$ cat config.mk
export PLATFORM = ihp-sg13g2
export DESIGN_NAME = pwm_duty_ramp
export DESIGN_NICKNAME = d
export VERILOG_FILES = /design/src/rtl/pwm_duty_ramp.sv
export SDC_FILE = /design/constraint.sdc
export NUM_CORES = 1
export LEC_CHECK = 0
export ABC_AREA = 0
export BUFFER_PORTS_ARGS = -buffer_cell sg13g2_buf_1
export CORE_UTILIZATION = 50
export CTS_CLUSTER_SIZE = 5
export DETAILED_ROUTE_END_ITERATION = 16
export HOLD_SLACK_MARGIN = 0.06
export PLACE_DENSITY = 0.78
export SLEW_MARGIN = 20
export SYNTH_ARGS = -nofsm -noshare
export SYNTH_HDL_FRONTEND = slang
export SYNTH_SLANG_ARGS = --single-unit
$ cat constraint.sdc
create_clock -name clock -period 2 [get_ports clock]
set_input_delay 0.6 -clock clock [delete_from_list [all_inputs] [get_ports clock]]
set_output_delay 0.6 -clock clock [all_outputs]
set_load 0.03 [all_outputs]
$ cat src/rtl/pwm_duty_ramp.sv
// Duty-cycle ramp generator feeding an 8-bit PWM stage.
// Walks duty_cycle toward an accepted target, stepping only on PWM period boundaries.
module pwm_duty_ramp #(
    parameter logic [7:0] INIT_DUTY = 8'd128,
    parameter logic [7:0] STEP      = 8'd1,
    parameter logic [7:0] RATE_DIV  = 8'd1
) (
    input  logic       clock,
    input  logic       reset,
    input  logic [7:0] target_duty,
    input  logic       target_valid,
    output logic       target_ready,
    output logic [7:0] duty_cycle,
    output logic       period_tick,
    output logic       ramp_busy,
    output logic       ramp_done
);

    typedef enum logic [1:0] {
        IDLE,
        RAMP_UP,
        RAMP_DOWN
    } state_t;

    localparam logic [7:0] DIV_LAST = RATE_DIV - 8'd1;

    state_t     state_q, state_d;
    logic [7:0] duty_q, duty_d;
    logic [7:0] tgt_q, tgt_d;
    logic [7:0] cnt_q, cnt_d;
    logic [7:0] div_q, div_d;
    logic       busy_q, busy_d;
    logic       done_q, done_d;

    logic       boundary;
    logic       upd;
    logic       accept;
    logic       fin;
    logic [8:0] up_sum;
    logic [8:0] dn_lim;

    assign target_ready = (state_q == IDLE) && !reset;
    assign duty_cycle   = duty_q;
    assign period_tick  = (cnt_q == 8'hFF);
    assign ramp_busy    = busy_q;
    assign ramp_done    = done_q;

    assign boundary = (cnt_q == 8'hFF);
    assign upd      = boundary && (div_q == DIV_LAST);
    assign accept   = target_valid && target_ready;
    assign up_sum   = {1'b0, duty_q} + {1'b0, STEP};
    // duty - STEP <= target rewritten to avoid a signed subtract
    assign dn_lim   = {1'b0, tgt_q} + {1'b0, STEP};

    always_comb begin
        state_d = state_q;
        duty_d  = duty_q;
        tgt_d   = tgt_q;
        cnt_d   = cnt_q + 8'd1;
        div_d   = div_q;
        done_d  = 1'b0;
        fin     = 1'b0;

        if (boundary) begin
            div_d = (div_q == DIV_LAST) ? 8'd0 : div_q + 8'd1;
        end

        unique case (state_q)
            IDLE: begin
                if (accept) begin
                    tgt_d = target_duty;
                    div_d = 8'd0;
                    if (target_duty > duty_q) begin
                        state_d = RAMP_UP;
                    end else if (target_duty < duty_q) begin
                        state_d = RAMP_DOWN;
                    end else begin
                        done_d = 1'b1;
                    end
                end
            end
            RAMP_UP: begin
                if (upd) begin
                    if (up_sum >= {1'b0, tgt_q}) begin
                        duty_d  = tgt_q;
                        state_d = IDLE;
                        done_d  = 1'b1;
                        fin     = 1'b1;
                    end else begin
                        duty_d = up_sum[7:0];
                    end
                end
            end
            RAMP_DOWN: begin
                if (upd) begin
                    if ({1'b0, duty_q} <= dn_lim) begin
                        duty_d  = tgt_q;
                        state_d = IDLE;
                        done_d  = 1'b1;
                        fin     = 1'b1;
                    end else begin
                        duty_d = duty_q - STEP;
                    end
                end
            end
            default: begin
                state_d = IDLE;
            end
        endcase

        // busy stays up through the ramp_done cycle
        busy_d = (state_d != IDLE) || fin;
    end

    always_ff @(posedge clock or posedge reset) begin
        if (reset) begin
            state_q <= IDLE;
            duty_q  <= INIT_DUTY;
            tgt_q   <= 8'd0;
            cnt_q   <= 8'd0;
            div_q   <= 8'd0;
            busy_q  <= 1'b0;
            done_q  <= 1'b0;
        end else begin
            state_q <= state_d;
            duty_q  <= duty_d;
            tgt_q   <= tgt_d;
            cnt_q   <= cnt_d;
            div_q   <= div_d;
            busy_q  <= busy_d;
            done_q  <= done_d;
        end
    end

endmodule

# Word-level counts from Yosys, hierarchy flattened
# Index checks and enable logic that the tools add are counted.
# Widths: inputs -> output; s select.
[totals] romBits=0 ff_bits=36 word_cells=58 mem_bits_rw=0 mem_count=0 latchBits=0
[op_classes] shift=0 multipliers=0 eq_ne=5 addsub=5 reduce_logical=11 n_lt_le_gt_ge=4 muxes=26 div_mod_pow=0 n_bitwise=0
[ops] operator="$mux 8" n=8
[ops] operator="$add 8x1->9 const B" n=2
[ops] operator="$add 8x1->8 const B" n=2
[ops] operator="$pmux 8 s2" n=1
[ops] operator="$mux 2" n=7
[ops] operator="$ge 9x8->1" n=1
[ops] operator="$le 8x9->1" n=1
[ops] operator="$eq 8x8->1 const B" n=1
[ops] operator="$gt 8x8->1" n=1
[ops] operator="$logic_not 8->1" n=1
[ops] operator="$lt 8x8->1" n=1
[ops] operator="$sub 8x1->8 const B" n=1
[ops] operator="$mux 1" n=7
[ops] operator="$pmux 2 s3" n=1
[ops] operator="$ne 2x2->1 const B" n=2
[ops] operator="$reduce_bool 2->1" n=2
[ops] operator="$logic_and 1x1->1" n=3
[ops] operator="$pmux 1 s3" n=1
[ops] operator="$reduce_and 3->1" n=1
[ops] operator="$eq 2x1->1 const B" n=1
[ops] operator="$eq 2x2->1 const B" n=1
[ops] operator="$logic_not 2->1" n=1
[ops] operator="$pmux 1 s2" n=1
[ops] operator="$reduce_and 2->1" n=1
[ops] operator="other kinds (2)" n=2

# Depth between registers and ports, before layout
# Gate-level depths: netlist of the first run.
[logic_depth] ltp_word=7 mapped_depth=11 depth_no_buf=8

# Worst setup path after synthesis of the first run
# Ideal clock, no wire load.
[synth_timing] kind="reg-to-reg" startpoint="register duty_q[1] (netlist: duty_cycle[1])" endpoint="register duty_q[2] (netlist: duty_cycle[2])" arrival_ns=1.563 n_path_buf=1 stages_incl_launch_ff=10 setup_ns=0.138 path_slack_ns=0.299 required_ns=1.862 path_cell_list="dfrbpq_1 buf_2 and4_1 and2_1 xnor2_1 a221oi_1 o21ai_1 a21oi_1 mux2_1 a221oi_1"
[synth_via] elab_chain_cells=5
[synth_rtl] item="start: declaration" line="28" text="logic [7:0] duty_q, duty_d;"
[synth_rtl] item="start signal: assignment" line="126" text="duty_q <= duty_d;"
[synth_rtl] item="$add 8x1->9" line="51" text="assign up_sum = {1'b0, duty_q} + {1'b0, STEP};"
[synth_rtl] item="$ge 9x8->1" line="84" text="if (up_sum >= {1'b0, tgt_q}) begin"
[synth_rtl] item="$mux 8" line="84"
[synth_rtl] item="$mux 8" line="83" text="if (upd) begin"
[synth_rtl] item="$pmux 8 s2 (*)" line="68" text="unique case (state_q)"
# Mark *: on every way between the ends. The rest lies on a longest branch, timed or not. The select of a mux whose other input is x is not followed.
# A chain may end at the register's enable or synchronous reset.

# Final worst setup path of the first run
[layout_timing] startpoint="register duty_q[3] (netlist: duty_cycle[3])" endpoint="register duty_q[2] (netlist: duty_cycle[2])"
# The elaborated chain is that of the path after synthesis.

==> impl_metrics.tcl, run 1 <==
set metrics [dict create \
    setup_viol 0 \
    crit_path_max_fanout 7 \
    design_area_sq_um 5200 \
    grt_pass1_wl_um 15790 \
    min_period_ps 1858 \
    core-area_sq_um 9344 \
    drc 0 \
    cts_buffer_depth 2 \
    clock_skew_ps 8.425 \
    metal3WireLength_um 4403 \
    vdd_ir_drop_max_mv 3.231 \
    h-tree-depth 3 \
    grt_pass1_vias 2636 \
    wl_metal2_um 4743 \
    rows 25 \
    yosysWarnings 1 \
    min_delay_path_depth 1 \
    ys_ff_latch 36 \
    ant_nets 0 \
    cp-endpoint "duty_cycle[2]$_DFFE_PP0P_" \
    slew_headroom_pct 88.04 \
    grt_max_degree 9 \
    diodes 0 \
    start_util_pct 52.89 \
    cts_hold_buf 0 \
    leakagePower_nw 278.1 \
    power_density_nw_per_um2 465.7 \
    cap_violations 0 \
    layout.nets 404 \
    dieHeight_um 134.4 \
    metal4_usage_pct 0.4172 \
    grt-busiest-layer "Metal2" \
    grt_overflow_total 0 \
    drtPass1Iterations 4 \
    clk_pin_slew_ps 50 \
    grt_antenna_before_repair 0 \
    synth_cells 348 \
    chipWidth_um 134.4 \
    worstSetupEndpointType "flip-flop" \
    dp_hpwl_um 7533 \
    critical_path_class "reg -> reg" \
    cts_sinks 36 \
    drive_gt1_share_pct 3.544 \
    io_buffer_count 22 \
    r2r-end "duty_cycle[2]$_DFFE_PP0P_" \
    arrival_ps 1920 \
    synthesis.area_sq_um 4942 \
    syn_to_final_growth_pct 5.213 \
    routed-wl-metal4_um 470 \
    dpl-instance-area_sq_um 5024 \
    crit_path_start "duty_cycle[3]$_DFFE_PP0P_" \
    clockRootBuffer "buf_4" \
    total_power_mw 2.422 \
    io_pins 23 \
    cts_tree "done" \
    wl_per_cell_um 24.35 \
    grt_use_metal3_pct 12.11 \
    synth-seq-area-share_pct 35.68 \
    via_count 2652 \
    fin_ws_ps 142.2 \
    status "completed" \
    max_freq_mhz 538.3 \
    dp_slack_ps 149.2 \
    r2r_cells 8 \
    fin_crit_sh_pct 92.89 \
    dieArea_sq_um 18070 \
    rsz0062_at_grt "no" \
    final_cell_mix "55 x buf_1, 36 x o21ai_1, 36 x dfrbpq_1, 29 x nor2_1, 28 x nand2_1" \
    worstHoldPathType "reg -> reg" \
    via_per_inst 6.714 \
    taps 0 \
    synthesis.nets 359 \
    grt_util_all_layers_pct 7.674 \
    syn-mean-instance-area_sq_um 14.20 \
    hold_viol 0 \
    first_iter_violations 187 \
    numCtsBuffers 9 \
    grtUsagemetal2_pct 19.01 \
    fanout_violations 0 \
    r2r_slack_ps 140 \
    mostFrequentLayoutCell "buf_1" \
    worstMarginPinSlew_ps 299.8 \
    totalWireLength_um 9618 \
    crit_required_ps 2060 \
    clock_latency_ps 230 \
    synth.distinct_cells 31 \
    start_kind "flip-flop" \
    fin_setup_tns_ps 0 \
    slew_violations 0 \
    regToRegStartpoint "duty_cycle[3]$_DFFE_PP0P_" \
    gp_congestion 0.5274 \
]
[critical path: stages, from the launching register on]
cell      delay (ps)
dfrbpq_1         240
and4_1           250
and2_1           190
xnor2_1           90
a221oi_1         140
o21ai_1          180
a21oi_1          200
mux2_1           210
a221oi_1         180
[worst min-delay path by stage]
| stage | slack (ps) | from | to |
|---|---|---|---|
| floorplan | 260 | cnt_q[3]$_DFF_PP0_ | cnt_q[3]$_DFF_PP0_ |
| global placement | 270 | cnt_q[3]$_DFF_PP0_ | cnt_q[3]$_DFF_PP0_ |
| detailed placement | 270 | cnt_q[3]$_DFF_PP0_ | cnt_q[3]$_DFF_PP0_ |
| CTS | 290 | cnt_q[3]$_DFF_PP0_ | cnt_q[3]$_DFF_PP0_ |
| global route | 300 | cnt_q[3]$_DFF_PP0_ | cnt_q[3]$_DFF_PP0_ |
| finish | 280 | cnt_q[3]$_DFF_PP0_ | cnt_q[3]$_DFF_PP0_ |
[stage by stage]
stage	utilization [%]	std cells	hold slack, ps
floorplan	-	348	259.0
global placement	53.77	379	270.1
detailed placement	53.77	379	274.0
CTS	55.40	392	287.6
global route	55.65	395	298.7
finish	55.65	395	283.7
[cells by family (layout without fill, tap and decap cells)]
logic type      Yosys count  in the layout  share of synthesized area, %
compound gates           90             90                         19.01
xor+xnor                 25             25                         7.342
buf+inv                  45             92                         8.738
flops                    36             36                         35.68
mux                       9              9                         3.341
simple gates            143            143                         25.88
[cell type report]
| cell class | count | area (sq um) |
|---|---|---|
| fillers | 533 | 4144 |
| multi-input cells | 267 | 2749 |
| flip-flops and latches | 36 | 1764 |
| repair buffers | 56 | 408.2 |
| clock buffers | 9 | 130.6 |
| inverters | 23 | 127.0 |
| clock inverters | 4 | 21.77 |
[per-layer routing]
metal,share of wire [%],vias up
Metal2,49,1229
Metal1,-,1333
Metal5,0,-
Metal4,4.9,0
Metal3,46,90
[cell usage after synthesis]
master | count | share of area, %
buf_2 | 3 | 0.55
dfrbpq_1 | 36 | 36
buf_4 | 8 | 2.3
nor3_1 | 13 | 2.4
and2_1 | 9 | 1.7
nor4_1 | 5 | 1.1
and4_1 | 4 | 1.2
mux2_1 | 8 | 2.9
inv_2 | 1 | 0.15
mux2_2 | 1 | 0.40
nand2_1 | 28 | 4.1
a21oi_1 | 24 | 4.4
xnor2_1 | 18 | 5.3
a22oi_1 | 6 | 1.3
inv_1 | 22 | 2.4
nand3b_1 | 3 | 0.77
a21o_1 | 10 | 2.6
a21oi_2 | 1 | 0.29
or2_1 | 4 | 0.73
or4_1 | 2 | 0.59
buf_8 | 5 | 2.4
nor2b_1 | 7 | 1.3
and3_1 | 7 | 1.8
a221oi_1 | 13 | 3.8
xor2_1 | 7 | 2.1
buf_1 | 6 | 0.88
nand2b_1 | 13 | 2.4
o21ai_1 | 36 | 6.6
nor2_1 | 29 | 4.3
nand3_1 | 15 | 2.8
nand4_1 | 4 | 0.88
[flip-flops by register name (all words and copies together) (netlist names)]
| signal | flops |
|---|---|
| cnt_q | 8 |
| ramp_done | 1 |
| duty_cycle | 8 |
| div_q | 8 |
| ramp_busy | 1 |
| state_q | 2 |
| tgt_q | 8 |
[timing repair]
item / CTS / global route
gates resized for setup: 0 / 1
setup buffers: 0 / 3
endpoints found under the setup margin: 0 / 3
[report_power, final]
part	total (mW)	switching [mW]	internal [mW]
Combinational	0.850	0.493	0.357
Clock	0.346	0.175	0.171
Sequential	1.23	0.0984	1.13
Total	2.42	0.767	1.65
Note: power is estimated with default switching activity, not from simulation.
==> run 2: changes to the inputs <==
Settings changed: CORE_UTILIZATION 50 to 30, PLACE_DENSITY 0.78 to 0.54, RECOVER_POWER set to 100.
==> impl_metrics.tcl, run 2 (same netlist as run 1, synthesis figures left out) <==
set metrics [dict create \
    dieArea_sq_um 26680 \
    cpMaxStageDelayCell "and4_2" \
    syn_to_final_growth_pct 5.396 \
    rsz0062_at_grt "no" \
    status "completed" \
    worstHoldStart "cnt_q[3]$_DFF_PP0_" \
    dieHeight_um 163.4 \
    leakagePower_nw 683.4 \
    via_per_inst 6.409 \
    crit_path_start "tgt_q[3]$_DFFE_PP0P_" \
    fin_setup_tns_ps 0 \
    regToRegStartpoint "tgt_q[3]$_DFFE_PP0P_" \
    io_buffer_count 22 \
    worstSetupEndpointType "flip-flop" \
    gp_congestion 0.4631 \
    mostFrequentLayoutCell "buf_1" \
    cp_slowest_stage_delay_ps 280 \
    hold_viol 0 \
    final_cell_mix "56 x buf_1, 36 x o21ai_1, 35 x dfrbpq_1, 29 x nor2_1, 28 x nand2_1" \
    crit_chain "and4_2 -> nand3_1 -> o21ai_1 -> nand4_1 -> a21o_1 -> a221oi_1 -> mux2_1 -> o21ai_1" \
    rows 33 \
    design_area_sq_um 5209 \
    clock_latency_ps 230 \
    grt_max_degree 9 \
    grt_util_all_layers_pct 5.373 \
    start_kind "flip-flop" \
    critPathMostFrequentCell "o21ai_1" \
    crit_path_max_fanout 7 \
    drtPass1Iterations 4 \
    metal3WireLength_um 4433 \
    max_freq_mhz 551.4 \
    clock_skew_ps 7.470 \
    power_density_nw_per_um2 467.0 \
    ant_nets 0 \
    layout.nets 405 \
    numCtsBuffers 9 \
    grt_overflow_total 0 \
    critical_path_class "reg -> reg" \
    h-tree-depth 3 \
    fanout_violations 0 \
    cts_buffer_depth 2 \
    start_util_pct 31.03 \
    slew_violations 0 \
    grt-busiest-layer "Metal2" \
    grt_use_metal3_pct 8.216 \
    taps 0 \
    grt_pass1_wl_um 16290 \
    grt_antenna_before_repair 0 \
    crit_family "compound AO/OA/AOI/OAI gates" \
    clk_pin_slew_ps 40 \
    arrival_ps 1910 \
    cts_sinks 36 \
    cap_violations 0 \
    cts_tree "done" \
    min_period_ps 1814 \
    clockRootBuffer "buf_4" \
    setup_viol 0 \
    diodes 0 \
    vdd_ir_drop_max_mv 3.615 \
    grt_pass1_vias 2594 \
    critPathBufInv 0 \
    grtUsagemetal2_pct 13.58 \
    first_iter_violations 173 \
    via_count 2538 \
    worstMarginPinSlew_ps 364.7 \
    worstHoldPathType "reg -> reg" \
    totalWireLength_um 9913 \
    dp_hpwl_um 7896 \
    io_pins 23 \
    fin_crit_sh_pct 90.68 \
    wl_metal2_um 5123 \
    chipWidth_um 163.4 \
    slew_headroom_pct 85.45 \
    core-area_sq_um 15930 \
    dpl-instance-area_sq_um 5048 \
    crit_required_ps 2100 \
    drc 0 \
    metal4_usage_pct 0.3091 \
    wl_per_cell_um 25.03 \
    routed-wl-metal4_um 356 \
    drive_gt1_share_pct 3.788 \
]
-- run 2: changes by cell type in the layout (fill, tap and decap cells not counted), sizes merged --
cell and change:
buf +1
-- run 2: layout make-up --
class	instances	area [sq um]
clock inverters	4	21.77
repair buffers	57	415.5
clock buffers	9	130.6
inverters	23	127.0
flip-flops and latches	36	1765
multi-input cells	267	2749
fillers	1076	10720
-- run 2: worst reg2reg max path: stages (launching register included) --
cell and delay (ps):
dfrbpq_2 240, and4_2 280, nand3_1 140, o21ai_1 120, nand4_1 160, a21o_1 230, a221oi_1 270, mux2_1 220
o21ai_1 40
-- run 2: metrics by stage --
stage               std cells  hold slack [ps]  util [%]  power (mW)  setup WS [ps]
floorplan                 348            259.0         -       1.905          298.8
global placement          382            270.8     31.69       2.079          72.87
detailed placement        382            271.1     31.69       2.079          67.38
CTS                       395            282.3     32.65       2.431          50.18
global route              396            305.3     32.71       2.587          36.07
finish                    396            279.6     32.71       2.433          186.5
-- run 2: worst paths after layout --
check                                            end  slack, ps  cells after the start
min reg2reg                       cnt_q[3]$_DFF_PP0_        280                      1
max reg2reg                duty_cycle[0]$_DFFE_PP0P_        190                      8
min in group asynchronous       state_q[0]$_DFF_PP0_        700                      2
max in group asynchronous         cnt_q[3]$_DFF_PP0_        880                      4
max                        duty_cycle[0]$_DFFE_PP0P_        190                      8
min                               cnt_q[3]$_DFF_PP0_        280                      1
-- run 2: power breakdown --
| group | total [mW] | internal (mW) | switching [mW] |
|---|---|---|---|
| Combinational | 0.865 | 0.359 | 0.506 |
| Sequential | 1.22 | 1.13 | 0.0921 |
| Clock | 0.346 | 0.171 | 0.175 |
-- run 2: repair_timing --
action / in CTS / in global routing
hold buffers: 0 / 0
setup buffers: 0 / 1
resized for setup: 0 / 2
endpoints found under the hold margin: 0 / 0
setup endpoints to repair: 0 / 5
-- run 2: metal layers --
| layer | part of all wire, % | up-vias |
|---|---|---|
| Metal1 | - | 1337 |
| Metal2 | 52 | 1133 |
| Metal3 | 45 | 68 |
| Metal4 | 3.6 | 0 |
| Metal5 | 0 | - |
